## config.mk

```make
export PLATFORM = asap7
export DESIGN_NAME = dphy_multilane_tx
export DESIGN_NICKNAME = d
export VERILOG_FILES = /design/src/rtl/dphy_multilane_tx.sv
export SDC_FILE = /design/constraint.sdc
export NUM_CORES = 1
export LEC_CHECK = 0
export ABC_AREA = 1
export BUFFER_PORTS_ARGS = -buffer_cell BUFx2_ASAP7_75t_R
export CELL_PAD_IN_SITES_DETAIL_PLACEMENT = 1
export CELL_PAD_IN_SITES_GLOBAL_PLACEMENT = 1
export CORE_MARGIN = 2
export CORE_UTILIZATION = 50
export CORNER = WC
export DETAILED_ROUTE_END_ITERATION = 8
export PLACE_DENSITY_LB_ADDON = 0.1
export SETUP_SLACK_MARGIN = 30.0
export SLEW_MARGIN = 5
export SYNTH_ARGS = -nofsm -noshare
export SYNTH_HDL_FRONTEND = slang
export SYNTH_SLANG_ARGS = --single-unit
export TNS_END_PERCENT = 5
```

## constraint.sdc

```tcl
# times in ps, capacitances in fF
create_clock -name TX_DDR_clk -period 1410 [get_ports TX_DDR_clk]
set_clock_uncertainty 10 [all_clocks]
set_input_delay 141 -clock TX_DDR_clk [delete_from_list [all_inputs] [get_ports TX_DDR_clk]]
set_output_delay 141 -clock TX_DDR_clk [all_outputs]
set_load 2 [all_outputs]
```

## src/rtl/dphy_multilane_tx.sv

```systemverilog
// Multi-lane D-PHY style transmitter: LP-11 -> LP-01 -> LP-00 -> HS-0 -> sync byte -> payload -> trail -> LP-11.
// Every lane shifts its byte out LSB-first, one bit per TX_DDR_clk rising edge, all lanes bit-aligned.
module dphy_multilane_tx #(
    parameter int NUM_LANES    = 2,
    parameter int T_LPX        = 4,
    parameter int T_HS_PREPARE = 4,
    parameter int T_HS_ZERO    = 8,
    parameter int T_HS_TRAIL   = 8,
    parameter int T_HS_EXIT    = 4
) (
    input  logic                   TX_DDR_clk,
    input  logic                   TX_rst,
    input  logic                   TX_REQ,
    input  logic                   TX_VALID,
    input  logic [8*NUM_LANES-1:0] TX_DATA,
    output logic                   TX_READY,
    output logic [NUM_LANES-1:0]   Dp,
    output logic [NUM_LANES-1:0]   Dn,
    output logic [2:0]             TX_STATE,
    output logic                   TX_UNDERFLOW,
    output logic [15:0]            TX_BEAT_CNT
);

    typedef enum logic [2:0] {
        ST_STOP      = 3'd0,
        ST_LP_RQST   = 3'd1,
        ST_LP_BRIDGE = 3'd2,
        ST_HS_ZERO   = 3'd3,
        ST_HS_SYNC   = 3'd4,
        ST_HS_DATA   = 3'd5,
        ST_HS_TRAIL  = 3'd6,
        ST_HS_EXIT   = 3'd7
    } state_t;

    localparam logic [7:0] LPX_LAST     = 8'(T_LPX - 1);
    localparam logic [7:0] PREPARE_LAST = 8'(T_HS_PREPARE - 1);
    localparam logic [7:0] ZERO_LAST    = 8'(T_HS_ZERO - 1);
    localparam logic [7:0] TRAIL_LAST   = 8'(T_HS_TRAIL - 1);
    localparam logic [7:0] EXIT_LAST    = 8'(T_HS_EXIT - 1);
    localparam logic [7:0] SYNC_BYTE    = 8'hB8;

    state_t                    state;
    logic [7:0]                dur;
    logic [2:0]                bit_cnt;
    logic [NUM_LANES-1:0][7:0] shift;
    logic                      ready_q;
    logic                      underflow_q;
    logic [15:0]               beat_cnt;
    logic                      hs_shift;
    logic                      boundary;
    logic [NUM_LANES-1:0]      line_bits;

    // Handshake: a beat transfers on a rising edge where TX_READY and TX_VALID are both 1.
    // TX_READY is registered, so it reflects TX_REQ sampled on the edge that enters the boundary cycle.
    assign hs_shift = (state == ST_HS_SYNC) || (state == ST_HS_DATA);
    assign boundary = hs_shift && (bit_cnt == 3'd7);

    always_ff @(posedge TX_DDR_clk or posedge TX_rst) begin
        if (TX_rst) begin
            state       <= ST_STOP;
            dur         <= '0;
            bit_cnt     <= '0;
            shift       <= '0;
            ready_q     <= 1'b0;
            underflow_q <= 1'b0;
            beat_cnt    <= '0;
        end else begin
            underflow_q <= 1'b0;
            ready_q     <= hs_shift && (bit_cnt == 3'd6) && TX_REQ;
            case (state)
                ST_STOP: begin
                    if (TX_REQ) begin
                        state    <= ST_LP_RQST;
                        dur      <= '0;
                        beat_cnt <= '0;
                    end
                end
                ST_LP_RQST: begin
                    if (dur == LPX_LAST) begin
                        state <= ST_LP_BRIDGE;
                        dur   <= '0;
                    end else begin
                        dur <= dur + 8'd1;
                    end
                end
                ST_LP_BRIDGE: begin
                    if (dur == PREPARE_LAST) begin
                        state <= ST_HS_ZERO;
                        dur   <= '0;
                    end else begin
                        dur <= dur + 8'd1;
                    end
                end
                ST_HS_ZERO: begin
                    if (dur == ZERO_LAST) begin
                        state   <= ST_HS_SYNC;
                        dur     <= '0;
                        bit_cnt <= '0;
                        for (int i = 0; i < NUM_LANES; i++) begin
                            shift[i] <= SYNC_BYTE;
                        end
                    end else begin
                        dur <= dur + 8'd1;
                    end
                end
                ST_HS_SYNC, ST_HS_DATA: begin
                    bit_cnt <= bit_cnt + 3'd1;
                    if (boundary) begin
                        if (ready_q && TX_VALID) begin
                            state <= ST_HS_DATA;
                            shift <= TX_DATA;
                            if (beat_cnt != 16'hFFFF) begin
                                beat_cnt <= beat_cnt + 16'd1;
                            end
                        end else begin
                            // Trail holds the inverse of each lane's final bit; bit 0 is what the lines show.
                            state       <= ST_HS_TRAIL;
                            dur         <= '0;
                            underflow_q <= ready_q;
                            for (int i = 0; i < NUM_LANES; i++) begin
                                shift[i][0] <= ~shift[i][0];
                            end
                        end
                    end else begin
                        for (int i = 0; i < NUM_LANES; i++) begin
                            shift[i] <= {1'b0, shift[i][7:1]};
                        end
                    end
                end
                ST_HS_TRAIL: begin
                    if (dur == TRAIL_LAST) begin
                        state <= ST_HS_EXIT;
                        dur   <= '0;
                    end else begin
                        dur <= dur + 8'd1;
                    end
                end
                ST_HS_EXIT: begin
                    if (dur == EXIT_LAST) begin
                        state <= ST_STOP;
                        dur   <= '0;
                    end else begin
                        dur <= dur + 8'd1;
                    end
                end
                default: state <= ST_STOP;
            endcase
        end
    end

    always_comb begin
        line_bits = '0;
        for (int i = 0; i < NUM_LANES; i++) begin
            line_bits[i] = shift[i][0];
        end
    end

    // Line levels decode from registered state only, so no input reaches Dp/Dn combinationally.
    always_comb begin
        Dp = '1;
        Dn = '1;
        case (state)
            ST_LP_RQST: begin
                Dp = '0;
                Dn = '1;
            end
            ST_LP_BRIDGE: begin
                Dp = '0;
                Dn = '0;
            end
            ST_HS_ZERO: begin
                Dp = '0;
                Dn = '1;
            end
            ST_HS_SYNC, ST_HS_DATA, ST_HS_TRAIL: begin
                Dp = line_bits;
                Dn = ~line_bits;
            end
            default: begin
                Dp = '1;
                Dn = '1;
            end
        endcase
    end

    assign TX_STATE     = state;
    assign TX_READY     = ready_q;
    assign TX_UNDERFLOW = underflow_q;
    assign TX_BEAT_CNT  = beat_cnt;

endmodule
```

# Yosys cells after proc, flatten, opt, wreduce, memory -nomap -nowiden
# Index checks and enable logic that the tools add are counted.
op_classes:
  n_addsub: 3
  eq_ne: 23
  mux: 34
  n_bitwise: 3
  n_reduce_logical: 18
op_table:
  columns: ["cell", "n"]
  rows:
  - ["$mux W16", 6]
  - ["$pmux W16 S2", 2]
  - ["$mux W8", 5]
  - ["$pmux W8 S4", 1]
  - ["$mux W3", 8]
  - ["$pmux W3 S7", 1]
  - ["$ne A2 B2 Y1 const B", 10]
  - ["$eq A3 B3 Y1 const B", 6]
  - ["$add A16 B1 Y16 const B", 1]
  - ["$ne A16 B16 Y1 const B", 1]
  - ["$mux W7", 2]
  - ["$reduce_or A3 Y1", 3]
  - ["$add A8 B1 Y8 const B", 1]
  - ["$eq A8 B2 Y1 const B", 1]
  - ["$eq A8 B3 Y1 const B", 1]
  - ["$pmux W2 S2", 2]
  - ["$reduce_and A7 Y1", 1]
  - ["$eq A3 B2 Y1 const B", 2]
  - ["$pmux W3 S2", 1]
  - ["$reduce_and A3 Y1", 2]
  - ["$mux W1", 5]
  - ["$reduce_and A5 Y1", 1]
  - ["$logic_and A1 B1 Y1", 4]
  - ["$reduce_bool A2 Y1", 2]
  - ["other kinds (10)", 12]
totals:
  ff_bits: 48
  input_bits: 20
  output_inout_bits: 25
  elab_cells: 91

# Longest topological paths before layout
# Gate-level depths: netlist of the first run.
logic_depth:
  word_depth: 5
  depth_mapped: 11
  ltp_nobuf: 9

# Least setup slack after synthesis of the first run
# OpenSTA, ideal clock, no wires.
synth_timing:
  kind: "reg-to-reg"
  start: "register state[2], in the netlist TX_STATE[2]"
  end: "register beat_cnt[6], in the netlist TX_BEAT_CNT[6]"
  setup_ps: 36.2
  arrival_time_ps: 440.6
  required_time_ps: 1363.8
  slack_ps: 923.2
  path_stages_with_launch: 12
  path_buffers: 2
  period_less_slack_ps: 486.8
  cell_sequence: "DFFASRHQNx1 > INVx4 > NAND2x2 > INVx3 > BUFx12f > NAND2x2 > AND3x2 > BUFx12f > INVx6 > NOR2x2 > NAND2x1 > NAND2x1"
synth_between:
  elab_chain_len: 5
  elab_cells_between_ends: 13
  classes_between: "eq/ne: 6; mux: 1; reduce/logical: 6"
synth_lines:
  columns: ["item", "line", "source"]
  rows:
  - ["start: declaration", "42", "state_t state;"]
  - ["start signal: assignment", "60", "state <= ST_STOP;"]
  - ["start signal: assignment", "73", "state <= ST_LP_RQST;"]
  - ["start signal: assignment", "80", "state <= ST_LP_BRIDGE;"]
  - ["$eq A3 B3 Y1", "55, 70", null]
  - ["$logic_or A1 B1 Y1", "55", "assign hs_shift = (state == ST_HS_SYNC) || (state == ST_HS_DATA);"]
  - ["$logic_and A1 B1 Y1", "56", "assign boundary = hs_shift && (bit_cnt == 3'd7);"]
  - ["$ne A2 B2 Y1 (no line)", null, null]
  - ["$reduce_and A5 Y1 (no line)", null, null]
  - ["end signal: assignment", "113", "beat_cnt <= beat_cnt + 16'd1;"]
  - ["end: declaration", "48", "logic [15:0] beat_cnt;"]
# Parallel ways exist; a longest one is shown, timed or not.
# A chain may end at the register's enable or synchronous reset.

# Worst setup path in the final report of the first run
layout_timing:
  start: "register state[2], in the netlist TX_STATE[2]"
  end: "register shift[11] (netlist name)"
layout_between:
  elab_chain_len: 5
  elab_cells_between_ends: 12
  classes_between: "eq/ne: 5; mux: 2; reduce/logical: 5"
layout_lines:
  columns: ["item", "line", "source"]
  rows:
  - ["$eq A3 B3 Y1", "55, 70", null]
  - ["$logic_or A1 B1 Y1", "55", null]
  - ["$logic_and A1 B1 Y1", "56", null]
  - ["$ne A3 B3 Y1 (no line) / $mux W16 (equally long branches)", null, null]
  - ["$reduce_and A3 Y1 (no line) / $pmux W16 S2 (equally long branches)", null, null]
  - ["end signal: indexed assignment", "121", "shift[i][0] <= ~shift[i][0];"]
  - ["end signal: indexed assignment", "126", "shift[i] <= {1'b0, shift[i][7:1]};"]
  - ["end: declaration", "45", "logic [NUM_LANES-1:0][7:0] shift;"]
# Parallel ways exist; a longest one is shown, timed or not.

==> results by group, run 1 <==
Status
  – Status: complete, no violations

CTS
  – Worst skew pair latency: 85 ps
  – H-tree levels: 2
  – Num CTS Buffers: 5
  – TritonCTS clock tree: done
  – Clock transition at path regs: 67 ps
  – Clock root cell: BUFx2
  – Cts-stage hold buffer count: 0
  – Post-CTS sizing: 0
  – Bufs on Longest Clock Path: 2
  – TritonCTS Sinks: 48
  – Post-CTS setup buffer count: 0

Timing
  – Setup violations, final: 0
  – Post-route setup TNS: 0 ps
  – Max Fclk: 1410 MHz
  – RSZ-0062 raised after global routing: no
  – Worst hold margin: 62.9 ps
  – Fin crit period: 709 ps
  – Worst slew margin: 28.7%
  – Final worst path period share: 50.3%
  – Fin. max-slew vios: 0
  – Final Hold Vio Count: 0
  – Slew @ Worst Pin: 228 ps

Route
  – Routed vias/inst: 6.40
  – Total number of vias: 3,349
  – DRT Wirelength: 993 um
  – DRC: 0
  – DRT iter0 DRCs: 85
  – DRT antenna net count: 0
  – Initial DRT Pass Iterations: 4
  – DR WL/cell: 1.90 um

Power and ir drop
  – P per Cell Area: 3150 nW/um2
  – Static Leak: 513 nW
  – Peak ir drop on the vdd network: 0.941 mV

Die
  – Io pins: 45
  – Core area: 91.9 um2
  – Row count: 35
  – Die Width: 13.8 um
  – Die ar.: 191 um2
  – Die H: 13.8 um
  – Starting density of the core: 52.5%

Global route
  – Vias in the first global route: 3,326
  – Pin count of the biggest net entering global routing: 31
  – Grt ovf: 0
  – GRT Total Usage: 6.36%
  – First-pass GRT wire length: 1.63 mm

Setup path
  – Startpoint types: register
  – Worst path required time: 1454 ps
  – CP max FO: 20
  – Worst EP arrival: 753 ps
  – Setup CP Type: reg2reg
  – CP endpoint kind: register

Logic synthesis
  – Post-synthesis cell area: 48.2 um2
  – Syn Area/Cell: 0.133 um2
  – #FFs+latches synth: 48
  – Post-synth ARST share: 100%
  – Ys Warns: 1
  – Count of unique library cells instantiated by Yosys: 33
  – Post-synthesis sequential area ratio: 37.8%
  – Cells after Synth: 362
  – Dominant synthesized flop cell: DFFASRHQNx1

Flow run
  – Max_cap viols: 0

Placed design
  – Hpwl dp: 788 um
  – Port Buf Inserts: 44
  – RePlAce Congestion: 0.553

Layout
  – Ant. Diodes: 0
  – Most frequent cells in the layout: NAND2x1 (68), INVx1 (56), BUFx2 (53)
  – P&R area growth vs syn: 14.4%
  – FILL cells: 721
  – Most common cell after layout, fill and taps aside: NAND2x1
  – Final nets: 472
  – Fraction of layout cells with a size suffix above 1: 19.9%

Worst hold path
  – Worst hold path type: in2reg
[path summary, 6_finish.rpt]
path / startpoint / to / slack (ps) / cells past startpoint
min in group asynchronous: TX_rst / TX_BEAT_CNT[3]$_DFFE_PP0P_ / 63 / 2
worst min-delay path: TX_DATA[2] / shift[2]$_DFFE_PP0P_ / 63 / 3
worst min register to register: shift[15]$_DFFE_PP0P_ / shift[15]$_DFFE_PP0P_ / 73 / 1
max in group asynchronous: TX_rst / shift[7]$_DFFE_PP0P_ / 1138 / 3
worst max register to register: TX_STATE[2]$_DFFE_PP0P_ / shift[11]$_DFFE_PP0P_ / 701 / 10
worst max-delay path: TX_STATE[2]$_DFFE_PP0P_ / shift[11]$_DFFE_PP0P_ / 701 / 10
[kinds of logic (layout without fill, tap and decap cells)]
family,after synthesis,after routing,share of synthesized area (%)
AO/OA/AOI/OAI,99,99,24.1
XOR/XNOR,9,9,3.00
buffers and inverters,70,114,8.26
flip-flops,48,48,37.8
other,1,48,0.0908
AND/OR/NAND/NOR,135,135,26.8
[registers in the layout, summed over array words and instances (netlist names)]
register / flops
TX_BEAT_CNT: 16
shift: 14
dur: 8
TX_STATE: 3
bit_cnt: 3
line_bits: 2
TX_READY: 1
TX_UNDERFLOW: 1
[power breakdown]
group / internal, mW / switching [mW] / total (mW)
logic: 0.0376 / 0.0694 / 0.107
registers: 0.0403 / 0.00986 / 0.0503
clock network: 0.00579 / 0.00992 / 0.0157
total: 0.0837 / 0.0892 / 0.173
[layer usage]
layer	vias to the layer above	wire length, um	track usage [%]
M1	1293	-	-
M2	1888	421	14.6
M3	139	484	13.0
M4	29	61	1.65
M5	0	26	1.54
M6	0	0	0
M7	-	0	0
[layout make-up]
type                       instances  area (um2)  area share (%)
tap                               70        2.04            3.70
clock buffer                       8       0.685            1.24
tie                               48        2.10            3.81
multi-input combinational        243        26.0            47.1
timing repair buffer              46        3.35            6.08
inverter                          60        2.78            5.05
sequential                        48        18.2            33.0
[stage by stage]
step           instances  util [%]  area [um2]  power (mW)  setup WS, ps
2_1_floorplan        409         -        50.2       0.147           923
3_3_place_gp         515      59.3        54.4       0.157           731
3_5_place_dp         515      59.3        54.4       0.159           708
4_1_cts              523      60.0        55.1       0.174           698
5_1_grt              523      60.0        55.1       0.181           668
6_report             523      60.0        55.1       0.173           701
[critical path, cell delays in order, from the launching register on]
cell	delay [ps]
DFFASRHQNx1	141
INVx4	39
NAND2x2	52
INVx3	79
NAND2x1	43
NOR2x1	42
INVx1	48
NAND2x1	69
BUFx2	100
NAND2x1	32
OAI21x1	17
[cells in the mapped netlist, types with 2 or more instances]
cell / count / area share [%]
BUFx2: 5 / 0.76
AND3x1: 9 / 1.6
AND2x2: 9 / 1.6
DFFASRHQNx1: 48 / 38
BUFx12f: 2 / 1.1
OAI21x1: 39 / 9.4
AO22x1: 7 / 1.9
NAND3x1: 9 / 3.0
INVx1: 57 / 5.2
NOR2x2: 2 / 0.61
OA21x2: 6 / 1.3
XOR2x2: 6 / 2.0
AOI211x1: 3 / 1.1
NOR2x1: 28 / 5.1
BUFx3: 2 / 0.36
AO21x1: 18 / 3.3
NAND2x2: 4 / 1.2
NAND2x1: 68 / 12
XNOR2x2: 3 / 1.0
OAI22x1: 5 / 1.5
AOI22x1: 8 / 2.4
AOI21x1: 13 / 3.1
Power figures use the tool's default switching activity.
==> run 2, diff against run 1 <==
- CORE_UTILIZATION: 50 -> 47
- clock period: 1410 -> 700 ps (I/O delays scaled with it)
==> run 2 against run 1 <==
Highest routed layer unchanged; final cell count rose by 2.5%; fmax grew 17%; first-iteration DRC count is the same; clock-buffer cell count shrank 1; largest power group unchanged; sequential power up 100%; worst setup slack got worse by 610 ps; via count rose by 0.45%.
==> results by group, run 2 (synthesis results as in run 1) <==
Status
  – Status: complete, no violations

Timing
  – Setup violations, final: 0 (unchanged)
  – Final worst path period share: 86.7% (+36 points)
  – Fin crit period: 607 ps (-102 ps)
  – RSZ-0062 raised after global routing: no
  – Slew @ Worst Pin: 213 ps (-15.6 ps)
  – Worst Setup Slack, final: 93.4 ps (-608 ps)
  – Max Fclk: 1650 MHz (+17%)
  – Fin. max-slew vios: 0 (unchanged)
  – Worst slew margin: 33.6% (+4.9 points)
  – Post-route setup TNS: 0 ps (unchanged)
  – Final Hold Vio Count: 0 (unchanged)

Global route
  – GRT M4 Usage: 1.84% (+0.19 points)
  – Gr busiest metal: M2
  – GRT Total Usage: 6.22% (-0.14 points)
  – Grt ovf: 0 (unchanged)
  – M2 Resource Use GR: 15.0% (+0.39 points)
  – M3 Track Usage GR: 12.2% (-0.77 points)
  – Pin count of the biggest net entering global routing: 30 (-3.2%)
  – Vias in the first global route: 3,271 (-1.7%)
  – First-pass GRT wire length: 1.62 mm (-0.43%)

Power and ir drop
  – Peak ir drop on the vdd network: 1.95 mV (+110%)
  – P per Cell Area: 6250 nW/um2 (+99%)
  – Static Leak: 527 nW (+2.7%)

Route
  – Total number of vias: 3,364 (+0.45%)
  – Initial DRT Pass Iterations: 2 (-2)
  – DRT iter0 DRCs: 85 (unchanged)
  – DR WL/cell: 1.83 um (-3.4%)
  – Routed vias/inst: 6.28 (-2.0%)
  – DRT antenna net count: 0 (unchanged)
  – DRT Wirelength: 983 um (-1.0%)
  – DRC: 0 (unchanged)

Layout
  – Final nets: 484 (+2.5%)
  – Register area: 18.2 um2 (unchanged)
  – Ant. Diodes: 0 (unchanged)
  – FILL cells: 754 (+4.6%)
  – Largest register FFs: 16 (unchanged)
  – Fraction of layout cells with a size suffix above 1: 21.8% (+1.9 points)
  – P&R area growth vs syn: 16.4%
  – Most frequent cells in the layout: NAND2x1 (68), BUFx2 (63), INVx1 (56)
  – Most common cell after layout, fill and taps aside: NAND2x1
  – Area of the multi-input gates: 26.0 um2 (unchanged)

CTS
  – Num CTS Buffers: 5 (unchanged)
  – Bufs on Longest Clock Path: 2 (unchanged)
  – H-tree levels: 2 (unchanged)
  – TritonCTS Sinks: 48 (unchanged)
  – Clock root cell: BUFx2
  – Post-CTS setup buffer count: 0 (unchanged)
  – Worst skew pair latency: 84 ps (-2 ps)
  – Clock transition at path regs: 65 ps (about the same)
  – TritonCTS clock tree: done

Die
  – Io pins: 45 (unchanged)
  – Core area: 97.6 um2 (+6.3%)
  – Starting density of the core: 49.4% (-3.1 points)
  – Die Width: 14.1 um (+2.2%)
  – Die ar.: 200 um2 (+4.5%)
  – Row count: 36 (+2.9%)
  – Die H: 14.1 um (+2.2%)

Placed design
  – Hpwl dp: 769 um (-2.4%)
  – Setup WS pre-CTS: 104 ps (-605 ps)
  – Port Buf Inserts: 44 (unchanged)
  – RePlAce Congestion: 0.557 (+0.61%)

Setup path
  – Setup CP Type: reg2reg
  – CP max FO: 19 (-5.0%)
  – CP endpoint kind: register
  – Worst EP arrival: 652 ps (-100 ps)
  – Worst path required time: 746 ps (-708 ps)
  – Startpoint types: register

Flow run
  – Max_cap viols: 0 (unchanged)

Worst hold path
  – Worst hold path type: in2reg
==> run 2: worst max-delay path, cell delays in order (launching register included) <==
cell         delay (ps)
DFFASRHQNx1         137
INVx4                38
NAND2x2              28
INVx3                16
BUFx2                78
NAND2x2              44
AND3x2               82
INVx6                31
NOR2x2               55
NAND2x1              31
NAND2x1              22
==> run 2: metal layers <==
layer	wire [um]	part of all wire (%)
M7	0	0
M3	464	47
M6	0	0
M2	422	43
M5	22	2.2
M4	74	7.5
==> run 2: stage by stage <==
stage / utilization, % / power, mW / std cells / area, um2 / hold WS, ps
detailed placement: 56.1 / 0.320 / 521 / 54.8 / 75.3
CTS: 57.5 / 0.354 / 536 / 56.1 / 4.31
global placement: 56.1 / 0.318 / 521 / 54.8 / 74.6
floorplan: - / 0.297 / 409 / 50.2 / 63.6
global route: 57.5 / 0.369 / 536 / 56.1 / 4.01
finish: 57.5 / 0.350 / 536 / 56.1 / 7.60
==> run 2: path summary, 6_finish.rpt <==
path	start	endpoint	slack, ps	depth (start not counted)
max	TX_STATE[2]$_DFFE_PP0P_	TX_BEAT_CNT[5]$_DFFE_PP0P_	93	10
min	TX_DATA[7]	shift[7]$_DFFE_PP0P_	8	3
max reg2reg	TX_STATE[2]$_DFFE_PP0P_	TX_BEAT_CNT[5]$_DFFE_PP0P_	93	10
min reg2reg	shift[15]$_DFFE_PP0P_	shift[15]$_DFFE_PP0P_	72	1
max in group asynchronous	TX_rst	TX_BEAT_CNT[6]$_DFFE_PP0P_	491	3
min in group asynchronous	TX_rst	dur[1]$_DFFE_PP0P_	16	2
==> run 2: repair_timing <==
| action | CTS | global route |
|---|---|---|
| hold buffers | 8 | 0 |
| gates resized for setup | 0 | 0 |
| hold endpoints to repair | 8 | 0 |
| endpoints found under the setup margin | 0 | 0 |
==> run 2: layout make-up <==
cell class	count	share of cell area, %
Tap cell	72	3.74
Clock buffer	7	1.27
Sequential cell	48	32.4
Inverter	60	4.96
Multi-Input combinational cell	243	46.3
Tie cell	48	3.74
Timing Repair Buffer	58	7.54
==> run 2: report_power, final <==
part	leakage [nW]	internal, mW	switching, mW
Clock	11.3	0.0133	0.0196
Combinational	416	0.0780	0.139
Sequential	99.4	0.0813	0.0192
==> run 3, diff against run 2 <==
- CORE_UTILIZATION: 47 -> 48
- CTS_BUF_LIST: default -> BUFx8_ASAP7_75t_R
==> run 3 against run 2 <==
Sequential power about the same; worst setup slack better by 6.3 ps; register-to-register slack better by 6 ps; worst hold slack better by 11 ps; die area down 1.5%; fmax up 1.1%; clock-buffer cell count down 1; core utilization up 0.55 points; wire length down 1.2%; critical path type unchanged; largest power group unchanged.
==> results by group, run 3 (synthesis results as in run 1) <==
Status
  – Status: complete, no violations

Setup path
  – Startpoint types: register
  – Reg-to-reg startpoint: TX_STATE[2]$_DFFE_PP0P_
  – Setup CP Type: reg2reg
  – Worst Reg2Reg Path Length in Cells: 10 (unchanged)
  – CP cell instances: INVx4 -> NAND2x2 -> INVx3 -> BUFx2 -> NAND2x2 -> AND3x2 -> INVx6 -> NOR2x2 -> NAND2x1 -> NAND2x1
  – Reg2reg end: TX_BEAT_CNT[4]$_DFFE_PP0P_
  – Worst path required time: 730 ps (-16 ps)
  – CP endpoint kind: register
  – CP max FO: 19 (unchanged)
  – Critical path's top delay family: simple AND/OR/NAND/NOR gates
  – WP buf/inv: 4 (unchanged)
  – Max stage delay on crit path: 126 ps (-12 ps)
  – Worst reg-to-reg setup slack: 100 ps (+6 ps)
  – Critical Path Slowest Stage Cell: DFFASRHQNx1
  – Worst EP arrival: 631 ps (-22 ps)

Die
  – Core area: 96.6 um2 (-1.1%)
  – Die ar.: 197 um2 (-1.5%)
  – Die Width: 14.0 um (-0.75%)
  – Die H: 14.0 um (-0.75%)
  – Row count: 36 (unchanged)
  – Starting density of the core: 49.9% (+0.54 points)
  – Io pins: 45 (unchanged)

Placed design
  – Port Buf Inserts: 44 (unchanged)
  – Hpwl dp: 774 um (+0.65%)
  – Cells after DPL: 520 (-0.19%)
  – RePlAce Congestion: 0.544 (-2.3%)

Timing
  – Worst slew margin: 23.4% (-10 points)
  – Final Hold Vio Count: 0 (unchanged)
  – Fin. max-slew vios: 0 (unchanged)
  – Final worst path period share: 85.8% (-0.90 points)
  – Slew @ Worst Pin: 245 ps (+32.4 ps)
  – Max Fclk: 1670 MHz (+1.1%)
  – Post-route setup TNS: 0 ps (unchanged)
  – Fin crit period: 600 ps (-6.31 ps)
  – Setup violations, final: 0 (unchanged)
  – RSZ-0062 raised after global routing: no

CTS
  – Num CTS Buffers: 5 (unchanged)
  – Clock root cell: BUFx8
  – Cts-stage hold buffer count: 0 (-8)
  – Post-CTS sizing: 0 (unchanged)
  – Clock transition at path regs: 28 ps (-37 ps)
  – Bufs on Longest Clock Path: 2 (unchanged)
  – Post-CTS setup buffer count: 0 (unchanged)
  – TritonCTS clock tree: done
  – Worst skew pair latency: 70 ps (-13 ps)
  – TritonCTS Sinks: 48 (unchanged)
  – H-tree levels: 2 (unchanged)

Layout
  – Register area: 18.2 um2 (unchanged)
  – Most common cell after layout, fill and taps aside: NAND2x1
  – Fraction of layout cells with a size suffix above 1: 20.4% (-1.4 points)
  – P&R area growth vs syn: 16.2%
  – Largest register FFs: 16 (unchanged)
  – Most frequent cells in the layout: NAND2x1 (68), INVx1 (56), DFFASRHQNx1 (48), TIEHIx1 (48), BUFx2 (48)
  – Ant. Diodes: 0 (unchanged)
  – Final nets: 475 (-1.9%)
  – FILL cells: 735 (-2.5%)
  – Area of the multi-input gates: 26.0 um2 (unchanged)
  – Post-Layout Cell Count: 528 (-1.5%)

Power and ir drop
  – Peak ir drop on the vdd network: 2.36 mV (+21%)
  – P per Cell Area: 6500 nW/um2 (+4.0%)
  – Static Leak: 532 nW (+0.94%)

Route
  – DRT antenna net count: 0 (unchanged)
  – DRC: 0 (unchanged)
  – Routed vias/inst: 6.32 (+0.76%)
  – DRT Wirelength: 971 um (-1.2%)
  – Total number of vias: 3,339 (-0.74%)
  – WL M2: 374 um (-11%)
  – DR WL/cell: 1.84 um (+0.28%)
  – WL M3: 517 um (+11%)
  – WL M4: 46 um (-38%)
  – DRT iter0 DRCs: 69 (-19%)
  – Initial DRT Pass Iterations: 2 (unchanged)

Global route
  – First-pass GRT wire length: 1.61 mm (-0.31%)
  – Grt ovf: 0 (unchanged)
  – Pin count of the biggest net entering global routing: 36 (+20%)
  – Vias in the first global route: 3,314 (+1.3%)
  – GRT Total Usage: 6.19% (-0.034 points)

Worst hold path
  – Hold path startpoint: TX_DATA[2]
  – Worst hold path type: in2reg
  – Hold Crit Depth: 3 (unchanged)
  – Hold endpoint: shift[2]$_DFFE_PP0P_

Flow run
  – Max_cap viols: 0 (unchanged)
run 3: worst reg2reg max path, stage delays in order (launching register included):
cell	delay (ps)
DFFASRHQNx1	126
INVx4	37
NAND2x2	29
INVx3	16
BUFx2	75
NAND2x2	55
AND3x2	83
INVx6	32
NOR2x2	55
NAND2x1	32
NAND2x1	21
run 3: cell type report:
type | instances | share of cell area (%)
Sequential cell | 48 | 32.5
Inverter | 60 | 4.97
Multi-Input combinational cell | 243 | 46.4
Timing Repair Buffer | 49 | 6.51
Clock inverter | 2 | 0.312
Clock buffer | 6 | 1.87
Tie cell | 48 | 3.75
Tap cell | 72 | 3.75
run 3: layer usage:
layer  track usage, %  part of all wire [%]
M4               1.35                   4.7
M3               13.8                    53
M2               13.1                    39
M6                  0                     0
M7                  0                     0
M5               1.57                   3.3
run 3: where the power goes:
| part | internal, mW | switching (mW) | total, mW |
|---|---|---|---|
| sequential | 0.0817 | 0.0194 | 0.101 |
| combinational | 0.0778 | 0.138 | 0.217 |
| clock | 0.0240 | 0.0223 | 0.0463 |
| total | 0.183 | 0.180 | 0.364 |
run 3: how the worst max path moves through the flow:
stage / cells past startpoint / end / start / slack [ps]
6_report: 10 / TX_BEAT_CNT[4]$_DFFE_PP0P_ / TX_STATE[2]$_DFFE_PP0P_ / 100
5_1_grt: 10 / TX_BEAT_CNT[4]$_DFFE_PP0P_ / TX_STATE[2]$_DFFE_PP0P_ / 74
4_1_cts: 10 / TX_BEAT_CNT[2]$_DFFE_PP0P_ / TX_STATE[2]$_DFFE_PP0P_ / 104
3_5_place_dp: 10 / TX_BEAT_CNT[2]$_DFFE_PP0P_ / TX_STATE[2]$_DFFE_PP0P_ / 108
3_3_place_gp: 10 / TX_BEAT_CNT[5]$_DFFE_PP0P_ / TX_STATE[2]$_DFFE_PP0P_ / 118
2_1_floorplan: 11 / TX_BEAT_CNT[6]$_DFFE_PP0P_ / TX_STATE[2]$_DFFE_PP0P_ / 213
run 3: per-stage QoR:
stage	utilization (%)	hold WS [ps]	worst slack, ps	power (mW)	area, um2
after floorplan	-	63.6	213	0.297	50.2
after global placement	56.7	75.1	118	0.317	54.8
after detailed placement	56.7	75.9	108	0.320	54.8
after CTS	58.0	18.1	104	0.367	56.0
after global routing	58.0	16.8	74.4	0.381	56.0
final	58.0	18.6	99.7	0.364	56.0
